File: src/rtl/fetch_decode_fsm_pkg.sv
// Shared opcode, launch-code and field definitions for the
// fetch/decode controller and its execution FSM neighbours.
package fetch_decode_fsm_pkg;

   localparam logic TRUE  = 1'b1;
   localparam logic FALSE = 1'b0;

   localparam logic [3:0] paraAdd   = 4'b0001;
   localparam logic [3:0] paraSub   = 4'b0010;
   localparam logic [3:0] paraAnd   = 4'b0011;
   localparam logic [3:0] paraOr    = 4'b0100;
   localparam logic [3:0] paraXor   = 4'b0101;
   localparam logic [3:0] paraXnor  = 4'b0110;
   localparam logic [3:0] paraNot   = 4'b0111;
   localparam logic [3:0] paraAddi  = 4'b1000;
   localparam logic [3:0] paraSubi  = 4'b1001;
   localparam logic [3:0] paraMov   = 4'b1010;
   localparam logic [3:0] paraMovi  = 4'b1011;
   localparam logic [3:0] paraLoad  = 4'b1100;
   localparam logic [3:0] paraStore = 4'b1101;

   localparam logic [6:0] stateBlank   = 7'b0000000;
   localparam logic [6:0] stateAluPar2 = 7'b0000001;
   localparam logic [6:0] stateAluPar1 = 7'b0000010;
   localparam logic [6:0] stateAluNot  = 7'b0000100;
   localparam logic [6:0] stateMove    = 7'b0001000;
   localparam logic [6:0] stateMovi    = 7'b0010000;
   localparam logic [6:0] stateLoad    = 7'b0100000;
   localparam logic [6:0] stateStore   = 7'b1000000;
   localparam logic [6:0] stateError   = 7'b1111111;

   localparam int OP_HI = 15;
   localparam int OP_LO = 12;
   localparam int P1_HI = 11;
   localparam int P1_LO = 6;
   localparam int P2_HI = 5;
   localparam int P2_LO = 0;

   typedef enum logic [2:0] {
      S_IDLE,
      S_FETCH,
      S_WAIT,
      S_DECODE,
      S_ISSUE,
      S_EXEC,
      S_ERROR
   } state_t;

endpackage

File: src/rtl/fetch_decode_fsm_decoder.sv
// Opcode to one-hot execution FSM select; unused opcodes
// map to the all-ones error code.
module opcode_decoder
   import fetch_decode_fsm_pkg::*;
(
   input  logic [3:0] op,
   output logic [6:0] code
);

   always_comb begin
      code = stateError;
      unique case (1'b1)
         (op >= paraAdd && op <= paraXnor):   code = stateAluPar2;
         (op == paraAddi || op == paraSubi):  code = stateAluPar1;
         (op == paraNot):                     code = stateAluNot;
         (op == paraMov):                     code = stateMove;
         (op == paraMovi):                    code = stateMovi;
         (op == paraLoad):                    code = stateLoad;
         (op == paraStore):                   code = stateStore;
         default:                             code = stateError;
      endcase
   end

endmodule

File: src/rtl/fetch_decode_fsm.sv
// Fetches, decodes and launches one instruction at a time,
// waiting on the launched FSM's done pulse before the next fetch.
module fetch_decode_fsm
   import fetch_decode_fsm_pkg::*;
#(
   parameter int ADDR_W      = 8,
   parameter int TIMEOUT     = 32,
   parameter int MFC_TIMEOUT = 16
) (
   input  logic              clk,
   input  logic              rst,
   input  logic              go,
   output logic              memRd,
   output logic [ADDR_W-1:0] memAddr,
   input  logic [15:0]       memData,
   input  logic              mfc,
   input  logic [6:0]        doneVec,
   output logic [6:0]        nextFSM,
   output logic [5:0]        para1,
   output logic [5:0]        para2,
   output logic [ADDR_W-1:0] pc,
   output logic              err
);

   localparam int WCW = $clog2(MFC_TIMEOUT + 1);
   localparam int XCW = $clog2(TIMEOUT + 1);
   localparam logic [WCW-1:0] WLIM = WCW'(MFC_TIMEOUT - 1);
   localparam logic [XCW-1:0] XLIM = XCW'(TIMEOUT - 1);

   state_t         state;
   state_t         nxt;
   logic [15:0]    ir;
   logic [6:0]     code;
   logic [6:0]     dec;
   logic [WCW-1:0] wcnt;
   logic [XCW-1:0] xcnt;
   logic           hit;

   opcode_decoder u_dec (
      .op   (ir[OP_HI:OP_LO]),
      .code (dec)
   );

   assign memAddr = pc;

   always_ff @(posedge clk or posedge rst) begin
      if (rst) state <= S_IDLE;
      else     state <= nxt;
   end

   always_comb begin
      nxt     = state;
      memRd   = FALSE;
      nextFSM = stateBlank;
      err     = FALSE;
      hit     = |(doneVec & code);
      unique case (state)
         S_IDLE: begin
            if (go) nxt = S_FETCH;
         end
         S_FETCH: begin
            memRd = TRUE;
            nxt   = S_WAIT;
         end
         S_WAIT: begin
            memRd = TRUE;
            if (mfc)               nxt = S_DECODE;
            else if (wcnt == WLIM) nxt = S_ERROR;
         end
         S_DECODE: begin
            nxt = (dec == stateError) ? S_ERROR : S_ISSUE;
         end
         S_ISSUE: begin
            nextFSM = code;
            nxt     = S_EXEC;
         end
         S_EXEC: begin
            if (hit)               nxt = S_FETCH;
            else if (xcnt == XLIM) nxt = S_ERROR;
         end
         S_ERROR: begin
            err     = TRUE;
            nextFSM = stateError;
         end
         default: nxt = S_ERROR;
      endcase
   end

   // code holds the issued select so EXEC can mask unrelated done bits
   always_ff @(posedge clk or posedge rst) begin
      if (rst) begin
         pc    <= '0;
         ir    <= '0;
         para1 <= '0;
         para2 <= '0;
         code  <= stateBlank;
         wcnt  <= '0;
         xcnt  <= '0;
      end else begin
         unique case (state)
            S_FETCH: wcnt <= '0;
            S_WAIT: begin
               if (mfc) begin
                  ir <= memData;
                  pc <= pc + ADDR_W'(1);
               end else begin
                  wcnt <= wcnt + WCW'(1);
               end
            end
            S_DECODE: begin
               para1 <= ir[P1_HI:P1_LO];
               para2 <= ir[P2_HI:P2_LO];
               code  <= dec;
            end
            S_ISSUE: xcnt <= '0;
            S_EXEC:  xcnt <= xcnt + XCW'(1);
            default: ;
         endcase
      end
   end

endmodule

File: config.mk
export PLATFORM = ihp-sg13g2
export DESIGN_NAME = fetch_decode_fsm
export DESIGN_NICKNAME = d
export VERILOG_FILES = /design/src/rtl/fetch_decode_fsm_pkg.sv /design/src/rtl/fetch_decode_fsm_decoder.sv /design/src/rtl/fetch_decode_fsm.sv
export SDC_FILE = /design/constraint.sdc
export NUM_CORES = 1
export LEC_CHECK = 0
export BUFFER_PORTS_ARGS = -buffer_cell sg13g2_buf_2
export CAP_MARGIN = 20
export CORE_ASPECT_RATIO = 1.75
export CORE_UTILIZATION = 49
export CTS_CLUSTER_DIAMETER = 60
export DETAILED_ROUTE_END_ITERATION = 10
export PLACE_DENSITY_LB_ADDON = 0.15
export SYNTH_ARGS = -nofsm -noshare
export SYNTH_HDL_FRONTEND = slang
export SYNTH_SLANG_ARGS = --single-unit
File: constraint.sdc
create_clock -name clk -period 1.29 [get_ports clk]
set_input_delay 0 -clock clk [delete_from_list [all_inputs] [get_ports clk]]
set_output_delay 0 -clock clk [all_outputs]
set_load 0.02 [all_outputs]
* Yosys cells after proc, flatten, opt, wreduce, memory -nomap -nowiden
Index checks and enable logic that the tools add are counted.
Word-level totals: flip-flop bits (word level) 57, input bits 27, output and inout bits 37, word-level logic and storage cells 59
Operators by class: add/sub/neg operators 3, order comparisons 2, eq/ne operators 20, mux-type cells 14, bitwise logic cells 2, reductions and logical operators 10
Operator list (count):
- one-hot mux 7 bit (7 select lines) | 1
- equality test 4 bit, second input constant | 6
- one-hot mux 3 bit (7 select lines) | 1
- two-way mux 3 bit | 5
- one-hot mux 7 bit (2 select lines) | 1
- one-hot mux 6 bit (2 select lines) | 1
- one-hot mux 5 bit (2 select lines) | 1
- equality test 3 bit, second input constant | 3
- adder 8 x 1 -> 8 bit, second input constant | 1
- bitwise AND 7 bit | 1
- equality test 7 bit, second input constant | 1
- OR reduction 7 bit | 1
- adder 6 x 1 -> 6 bit, second input constant | 1
- equality test 3 x 2 -> 1 bit, second input constant | 2
- equality test 6 x 5 -> 1 bit, second input constant | 1
- != test 3 bit, second input constant | 2
- adder 5 x 1 -> 5 bit, second input constant | 1
- equality test 5 x 4 -> 1 bit, second input constant | 1
- two-way mux 5 bit | 1
- equality test 4 x 3 -> 1 bit, second input constant | 1
- >= comparator 4 x 1 -> 1 bit, second input constant | 1
- less-or-equal comparator 4 x 3 -> 1 bit, second input constant | 1
- != test 2 bit, second input constant | 2
- AND reduction 2 bit | 2
- 10 further kinds | 12

* Longest topological paths before layout
Gate-level depths: netlist of the first run.
word-level depth 6, mapped depth 6

* By module
A second synthesis of the first run with hierarchy kept.
Second synthesis, totals: cells, all modules 265, area, all modules 4935.0 µm²
Modules (own cells, without submodules):
- fetch_decode_fsm | times used 1, cells each 243, area an instance 4713.6 µm², sequential area each 2792.4 µm²
- opcode_decoder | times used 1, cells each 22, area an instance 221.4 µm², sequential area each 0.0 µm²

* Worst setup path after synthesis of the first run
Ideal clock, no wire load.
kind flip-flop to flip-flop, start point register state[1], end point register pc[5], in the netlist memAddr[5], setup time 0.125 ns, arrival 0.849 ns, data required time 1.165 ns, path slack 0.315 ns, cell stages (with the launch flop) 6, path buffers 1, period minus slack after synthesis 0.975 ns, cells stage by stage dfrbpq_1 > buf_8 > and2_2 > nand4_1 > nor3_1 > xor2_1
Between the ends: longest elaborated chain between the ends 2
Ends and longest elaborated chain:
- start: declaration | line fetch_decode_fsm.sv:30 | state_t state;
- start signal: assignment | line fetch_decode_fsm.sv:48 | else state <= nxt;
- equality test 3 x 2 -> 1 bit | line fetch_decode_fsm.sv:100 | unique case (state)
- AND reduction 2 bit (no line)
- end signal: assignment | line fetch_decode_fsm.sv:105 | pc <= pc + ADDR_W'(1);
- end: declaration | line fetch_decode_fsm.sv:21 | output logic [ADDR_W-1:0] pc,
No other way between the ends. A chain may end at the register's enable or synchronous reset.

* Final worst setup path of the first run
start point register wcnt[1], end point register state[2]
Between the ends: longest elaborated chain between the ends 3
Ends and longest elaborated chain:
- start: declaration | line fetch_decode_fsm.sv:35 | logic [WCW-1:0] wcnt;
- start signal: assignment | line fetch_decode_fsm.sv:107 | wcnt <= wcnt + WCW'(1);
- equality test 5 x 4 -> 1 bit | line fetch_decode_fsm.sv:68 | else if (wcnt == WLIM) nxt = S_ERROR;
- != test 3 bit (no line)
- AND reduction 4 bit (no line)
No other way between the ends.

==> results of run 1 <==
[flip-flops by register name, indices dropped and copies added, names as in the netlist]
register  cells
para2         6
state         3
para1         6
memAddr       8
wcnt          5
xcnt          6
ir           16
code          7
[routing by layer]
metal	GRT usage [%]	routed length, um
Metal4	0	318
Metal2	20.0	5150
Metal5	0	16
Metal3	9.30	3290
[metrics by stage]
| stage | power (mW) | std cells | util [%] | instance area [um^2] | hold slack, ps |
|---|---|---|---|---|---|
| 2_1_floorplan | 5.11 | 251 | - | 4870 | 129 |
| 3_3_place_gp | 5.74 | 322 | 56.9 | 5470 | 188 |
| 3_5_place_dp | 5.78 | 322 | 56.9 | 5470 | 189 |
| 4_1_cts | 7.31 | 366 | 64.7 | 6230 | 30.5 |
| 5_1_grt | 7.67 | 366 | 64.9 | 6240 | 43.0 |
| 6_report | 7.26 | 366 | 64.9 | 6240 | 44.4 |
[layout make-up]
class	count	area [um^2]	share of cell area (%)
Inverter	15	81.6	1.31
Timing Repair Buffer	108	1090	17.4
Multi-Input combinational cell	162	1850	29.7
Sequential cell	57	2790	44.7
Clock buffer	17	392	6.28
Clock inverter	7	38.1	0.610
[logic make-up after synthesis]
kind of cell | after synthesis | share of synthesized area (%)
compound gates | 52 | 10.6
flops | 57 | 57.3
xor+xnor | 9 | 2.68
mux | 31 | 11.5
buf+inv | 32 | 4.88
simple gates | 70 | 13.0
[cells in the mapped netlist, types with 3 or more instances]
cell	count	area share, %
a21oi_1	22	4.1
a22oi_1	6	1.3
inv_1	15	1.7
xor2_1	3	0.89
a21o_1	6	1.6
and2_1	3	0.56
nand2b_1	6	1.1
dfrbpq_1	57	57
nand3_1	6	1.1
nand2_1	11	1.6
buf_1	13	1.9
nor3_1	7	1.3
nor2b_1	10	1.9
nand4_1	4	0.89
o21ai_1	16	3.0
nor2_1	14	2.1
xnor2_1	6	1.8
mux2_1	31	12
[worst paths after layout]
check	slack, ps	to	cells past startpoint	start
worst max-delay path	80	state[2]	5	wcnt[1]
worst min-delay path	40	state[1]	5	doneVec[3]
worst max register to register	80	state[2]	5	wcnt[1]
worst min register to register	300	code[3]	2	code[3]
max in group asynchronous	480	code[5]	5	rst
min in group asynchronous	360	memAddr[3]	3	rst
[repair_timing]
item / 4_1_cts / 5_1_grt
setup endpoints to repair: 0 / 9
hold buffers: 20 / 0
resized for setup: 0 / 3
hold endpoints to repair: 23 / 0
setup buffers: 0 / 0
[report_power, final]
part	internal, mW	total (mW)	switching, mW
Sequential	3.40	3.79	0.398
Combinational	0.997	2.01	1.02
Clock	0.947	1.45	0.506
[worst max-delay path, cell delays in order (launching register included)]
cell and delay [ps]:
dfrbpq_1 220, and4_1 190, nor2b_2 130, a221oi_1 80, a21oi_1 80, dlygate4sd3_1 380
==> impl_metrics.tcl, run 1 <==
set metrics [dict create \
    status "finished, violations left" \
    violations "max-fanout violations" \
    final_hold_viol_count 0 \
    yosysSeqAreaShare_pct 57.3 \
    syn_area_mm2 0.00487 \
    grt_pass1_vias 2199 \
    rsz0062_at_grt "no" \
    hold_class "in -> reg" \
    final_common_cell "buf_2" \
    routed_wl_um 8780 \
    antenna_found_initial 0 \
    cts_tree "done" \
    irDropWorstVdd_mv 7.92 \
    clk_pin_slew_ps 30 \
    core_area_mm2 0.00962 \
    layout-drive-gt1-share_pct 24.6 \
    slew_headroom_pct 89.6 \
    crit_required_ps 1490 \
    syn_avg_cell_area_um2 19.4 \
    first_pass_iters 4 \
    critPathLaunchType "flop" \
    io_buffer_count 63 \
    first_iter_violations 138 \
    cts.sinks 57 \
    taps 0 \
    yosysWarningCount 1 \
    gp_congestion 0.491 \
    cts_max_level 4 \
    pre_cts_ws_ps 160 \
    place.detailed.hpwl_um 6770 \
    drc 0 \
    end_kind "flop" \
    grt_max_degree 17 \
    via_per_inst 5.77 \
    skew_ps 3.56 \
    die_h_um 167 \
    synth_nets 278 \
    antenna_cells 0 \
    clock_path_buffers 2 \
    die_w_um 110 \
    fin_crit_sh_pct 94.0 \
    vias 2112 \
    drv_slew 0 \
    layout_setup_ws_ps 77.5 \
    worstPathMaxFanout 5 \
    synthCells 251 \
    arrival_ps 1410 \
    fillCellCount 473 \
    grt_overflow 0 \
    syn2layout_area_growth_pct 28.1 \
    cellPowerDensity_mw_per_mm2 1160 \
    antenna_left 0 \
    max_freq_mhz 825 \
    finalSetupViolations 0 \
    layout_common_cells "66 x buf_2, 57 x dfrbpq_1, 31 x mux2_1" \
    tns_ps 0 \
    grt_pass1_wl_um 14000 \
    track_usage_pct 6.99 \
    insertion_delay_ps 320 \
    start_util_pct 50.6 \
    netlist-cell-type-count 30 \
    synth-seq-cells 57 \
    fp.dieArea_mm2 0.0184 \
    tightest_slew_ps 260 \
    leakage_nw 257 \
    drv_fanout 1 \
    boundaryPins 64 \
    cts_root_buf "buf_4" \
    wl_per_cell_um 24.0 \
    cts-buffers-inserted 17 \
    cap_violations 0 \
    row_count 34 \
    path_class "reg -> reg" \
    final_nets 388 \
    period_needed_ps 1210 \
    synth_flop_cell "dfrbpq_1" \
]
Note: power is estimated with default switching activity, not from simulation.
==> run 2, diff against run 1 <==
--- a/config.mk
+++ b/config.mk
@@ -11,7 +11,8 @@
 export CORE_UTILIZATION = 49
 export CTS_CLUSTER_DIAMETER = 60
 export DETAILED_ROUTE_END_ITERATION = 10
-export PLACE_DENSITY_LB_ADDON = 0.15
+export HOLD_SLACK_MARGIN = 0.1
+export PLACE_DENSITY = 0.77
 export SYNTH_ARGS = -nofsm -noshare
 export SYNTH_HDL_FRONTEND = slang
 export SYNTH_SLANG_ARGS = --single-unit
==> run 2 against run 1 <==
First-iteration DRC count down 18%. Final area grew 1.0%. Final cell count up 1.4%. Largest power group unchanged. Critical path type unchanged. Non-clock buffer count grew 5. Power increased by 0.48%. The run still ends with max-fanout violations unresolved.
==> impl_metrics.tcl, run 2 (synthesized netlist as in run 1, its figures left out) <==
set metrics [dict create \
    grt_max_degree 17 \
    cts_max_level 4 \
    seqCellArea_mm2 0.00279 \
    antenna_left 0 \
    antenna_found_initial 0 \
    irDropWorstVdd_mv 10.8 \
    vias 2147 \
    worstPathMaxFanout 3 \
    final_nets 393 \
    layout_common_cells "64 x buf_2, 57 x dfrbpq_1, 31 x mux2_1" \
    die_h_um 167 \
    core_area_mm2 0.00962 \
    critPathLaunchType "flop" \
    finalSetupViolations 0 \
    cts.sinks 57 \
    largest_reg_flops 16 \
    skew_ps 4.68 \
    end_kind "flop" \
    cellPowerDensity_mw_per_mm2 1160 \
    wl_metal2_um 5520 \
    start_util_pct 50.6 \
    final_cells 371 \
    cts_root_buf "buf_4" \
    wl_metal3_um 3440 \
    die_w_um 110 \
    final_common_cell "buf_2" \
    tightest_slew_ps 290 \
    first_pass_iters 4 \
    grt_overflow 0 \
    row_count 34 \
    tns_ps 0 \
    cts_tree "done" \
    period_needed_ps 1240 \
    io_buffer_count 63 \
    drv_slew 0 \
    insertion_delay_ps 330 \
    final_hold_viol_count 0 \
    cap_violations 0 \
    hold_class "in -> reg" \
    drv_fanout 1 \
    first_iter_violations 113 \
    status "finished, violations left" \
    syn2layout_area_growth_pct 29.5 \
    track_usage_pct 7.18 \
    fin_crit_sh_pct 95.9 \
    routed_wl_um 9150 \
    regMostFlops "ir" \
    leakage_nw 258 \
    boundaryPins 64 \
    taps 0 \
    layout-drive-gt1-share_pct 23.7 \
    wl_metal4_um 191 \
    clock_path_buffers 2 \
    rsz0062_at_grt "no" \
    gp_congestion 0.511 \
    place.detailed.hpwl_um 6780 \
    crit_required_ps 1460 \
    finalPower_mw 7.29 \
    grt_pass1_vias 2184 \
    slew_headroom_pct 88.5 \
    via_per_inst 5.79 \
    dpl.cell_count 323 \
    wl_per_cell_um 24.7 \
    clk_pin_slew_ps 30 \
    cts-buffers-inserted 17 \
    grt_pass1_wl_um 14400 \
    violations "max-fanout violations" \
    fillCellCount 450 \
    antenna_cells 0 \
    max_freq_mhz 808 \
    path_class "reg -> reg" \
    multi_input_area_mm2 0.00185 \
    fp.dieArea_mm2 0.0184 \
    drc 0 \
    arrival_ps 1410 \
]
-- run 2: cell types whose count changed in the layout (fill, tap and decap cells not counted), sizes merged --
cell         before  now
dlygate4sd3      20   24
buf             105  106
-- run 2: repair_timing --
action,in CTS,in global routing
hold endpoints to repair,31,1
hold buffers,25,1
setup buffers,0,0
resized for setup,0,4
endpoints found under the setup margin,0,8
-- run 2: per-stage QoR --
stage               setup slack [ps]  hold slack [ps]  utilization, %  instance area, um^2
global route                    7.58              140            65.5                 6310
floorplan                       82.9              129               -                 4870
finish                          52.4              143            65.5                 6310
detailed placement               256              191            56.9                 5480
global placement                 266              189            56.9                 5480
CTS                             14.7              140            65.6                 6310
-- run 2: area by class of cell --
class / instances / share of cell area [%]
Clock buffer: 17 / 6.21
Clock inverter: 7 / 0.604
Inverter: 15 / 1.32
Multi-Input combinational cell: 162 / 29.3
Sequential cell: 57 / 44.3
Timing Repair Buffer: 113 / 18.3
-- run 2: routing by layer --
metal	global-route usage [%]	up-vias	part of all wire, %
Metal1	-	1147	-
Metal2	20.4	960	60
Metal3	9.62	40	38
Metal4	0.129	0	2.1
Metal5	0	-	0
-- run 2: worst paths after layout --
| check | start | to | slack, ps | cells after the start |
|---|---|---|---|---|
| setup / recovery | code[1] | state[1] | 50 | 5 |
| hold / removal | doneVec[6] | state[1] | 140 | 5 |
| setup reg to reg | code[1] | state[1] | 50 | 5 |
| hold reg to reg | memAddr[7] | memAddr[7] | 290 | 1 |
| max in group asynchronous | rst | para2[5] | 480 | 5 |
| min in group asynchronous | rst | para1[3] | 460 | 4 |
-- run 2: critical path, cell delays in order (launching register included) --
cell and delay, ps:
dfrbpq_1 190, a22oi_1 80, dlygate4sd3_1 390, and4_2 210, nand2_1 70, a221oi_1 150
-- run 2: where the power goes --
part	internal (mW)	total, mW	switching [mW]
logic	0.991	2.04	1.05
clock network	0.947	1.45	0.506
registers	3.40	3.80	0.408
total	5.33	7.29	1.96
==> run 3, diff against run 2 <==
--- a/config.mk
+++ b/config.mk
@@ -7,7 +7,7 @@
 export LEC_CHECK = 0
 export BUFFER_PORTS_ARGS = -buffer_cell sg13g2_buf_2
 export CAP_MARGIN = 20
-export CORE_ASPECT_RATIO = 1.75
+export CORE_ASPECT_RATIO = 0.9
 export CORE_UTILIZATION = 49
 export CTS_CLUSTER_DIAMETER = 60
 export DETAILED_ROUTE_END_ITERATION = 10
==> constraint.sdc (replaced) <==
create_clock -name clk -period 1 [get_ports clk]
set_input_delay 0 -clock clk [delete_from_list [all_inputs] [get_ports clk]]
set_output_delay 0 -clock clk [all_outputs]
set_load 0.02 [all_outputs]
==> run 3 against run 2 <==
The flow finishes with violations (max-fanout violations, negative setup slack). Clock-buffer cell count stayed put. Die area fell by 1.4%. Highest routed layer unchanged. Maximum frequency grew 22%. Critical path depth rose by 2. Worst setup slack got worse by 67 ps.
==> impl_metrics.tcl, run 3 (synthesized netlist as in run 1, its figures left out) <==
set metrics [dict create \
    antenna_left 0 \
    wl_metal4_um 364 \
    cellPowerDensity_mw_per_mm2 1490 \
    fillCellCount 389 \
    boundaryPins 64 \
    drc 0 \
    path_delay_family "buffers and inverters" \
    arrival_ps 1210 \
    grt_overflow 0 \
    die_h_um 130 \
    die_w_um 140 \
    skew_ps 2.48 \
    cts-buffers-inserted 17 \
    insertion_delay_ps 330 \
    antenna_found_initial 0 \
    clock_path_buffers 2 \
    layout_setup_ws_ps -14.4 \
    cts.sinks 57 \
    final_nets 420 \
    fin_crit_sh_pct 101 \
    cp_num_buf_inv 3 \
    wl_per_cell_um 25.2 \
    cts_root_buf "buf_4" \
    irDropWorstVdd_mv 21.4 \
    cap_violations 0 \
    start_util_pct 51.3 \
    gp_congestion 0.516 \
    end_kind "flop" \
    critPathLaunchType "flop" \
    layout_common_cells "70 x buf_2, 52 x dfrbpq_1, 31 x mux2_1" \
    final_hold_viol_count 0 \
    via_per_inst 5.80 \
    grt_pass1_vias 2446 \
    final_area_mm2 0.00686 \
    path_class "reg -> reg" \
    tightest_slew_ps 232 \
    slew_headroom_pct 90.8 \
    fp.dieArea_mm2 0.0182 \
    p_int_mw 7.43 \
    row_count 24 \
    p_clk_share_pct 18.4 \
    antenna_cells 0 \
    postLayoutCoreUtil_pct 72.3 \
    wl_metal2_um 5520 \
    hp-start "memData[5]" \
    startpoint "state[0]" \
    p_comb_share_pct 33.9 \
    finalPower_mw 10.2 \
    min_path_cells 3 \
    grt_pass1_wl_um 15600 \
    final_common_cell "buf_2" \
    r2r_start "state[0]" \
    first_iter_violations 130 \
    path_cells "buf_1 -> nor2_2 -> nand4_1 -> buf_2 -> buf_2 -> nor2_2 -> xnor2_1" \
    sequentialPowerShare_pct 47.8 \
    io_buffer_count 63 \
    drv_slew 0 \
    cpMaxStageDelayCell "dfrbpq_2" \
    first_pass_iters 4 \
    largest_reg_flops 16 \
    r2r-end "memAddr[6]" \
    finalSetupViolations 1 \
    max_freq_mhz 986 \
    syn2layout_area_growth_pct 40.9 \
    cts_tree "done" \
    place_area_mm2 0.00561 \
    core_area_mm2 0.00949 \
    violations "max-fanout violations, negative setup slack" \
    rsz0062_at_grt "yes" \
    clk_pin_slew_ps 30 \
    cpPeakStageDelay_ps 190 \
    place.detailed.hpwl_um 6710 \
    worstHoldEndpoint "ir[5]" \
    leakage_nw 231 \
    crit_cells 7 \
    hold_class "in -> reg" \
    grt_max_degree 17 \
    layout-drive-gt1-share_pct 32.9 \
    taps 0 \
    track_usage_pct 7.86 \
    wl_metal3_um 4150 \
    status "finished, violations left" \
    r2r_slack_ps -10 \
    drv_fanout 1 \
    vias 2308 \
    regMostFlops "ir" \
    routed_wl_um 10000 \
    worstPathMaxFanout 4 \
    cts_max_level 4 \
    period_needed_ps 1010 \
    switchingPower_mw 2.81 \
    crit_required_ps 1200 \
    switching_share_pct 27.5 \
    reg2regPathDepth 7 \
]
[run 3: cell types whose count changed in the layout (fill, tap and decap cells not counted), moves of 4 or more]
| cell | change |
|---|---|
| buf_8 | +10 |
| a21oi_2 | +8 |
| dfrbpq_2 | +5 |
| dfrbpq_1 | -5 |
| buf_2 | +6 |
| nor2_2 | +4 |
| a21oi_1 | -8 |
| nor2_1 | -4 |
| buf_1 | +5 |
[run 3: per-layer routing]
metal | global-route usage (%) | part of all wire, % | up-vias
Metal5 | 0 | 0 | -
Metal2 | 20.7 | 55 | 1036
Metal1 | - | - | 1205
Metal3 | 11.8 | 41 | 67
Metal4 | 0.268 | 3.6 | 0
[run 3: power groups by stage]
stage / Clock, mW / Combinational [mW] / Sequential, mW
3_3_place_gp: 0 / 2.63 / 4.86
6_report: 1.88 / 3.47 / 4.89
4_1_cts: 1.91 / 3.07 / 4.88
3_5_place_dp: 0 / 2.70 / 4.88
2_1_floorplan: 0 / 1.67 / 4.92
5_1_grt: 2.04 / 3.72 / 4.99
[run 3: area by class of cell]
class / count / area, um^2 / area share [%]
Inverter: 15 / 98.0 / 1.43
Clock buffer: 17 / 392 / 5.71
Clock inverter: 7 / 38.1 / 0.555
Sequential cell: 57 / 2800 / 40.8
Timing Repair Buffer: 140 / 1600 / 23.3
Multi-Input combinational cell: 162 / 1930 / 28.1
[run 3: worst max path at each step]
stage                  to  slack, ps
6_report       memAddr[6]        -10
2_1_floorplan  memAddr[5]         30
5_1_grt        memAddr[6]        -80
3_3_place_gp     state[1]         20
4_1_cts          para1[1]          1
3_5_place_dp   memAddr[5]        -10
[run 3: stage by stage]
step	setup TNS [ps]	hold slack, ps	worst slack [ps]	cells
2_1_floorplan	0	129	25.2	251
3_3_place_gp	0	188	22.5	338
3_5_place_dp	-13.4	189	-13.4	338
4_1_cts	0	209	1.20	393
5_1_grt	-1010	204	-76.5	398
6_report	-14.4	221	-14.4	398
[run 3: worst reg2reg max path: stages, from the launching register on]
cell and delay (ps):
dfrbpq_2 190, buf_1 90, nor2_2 90, nand4_1 140
buf_2 130, buf_2 90, nor2_2 60, xnor2_1 100
[run 3: timing repair]
item,4_1_cts,5_1_grt
hold endpoints to repair,36,0
pin swaps,0,8
resized for setup,29,27
setup endpoints to repair,11,49
hold buffers,26,0
setup buffers,5,6
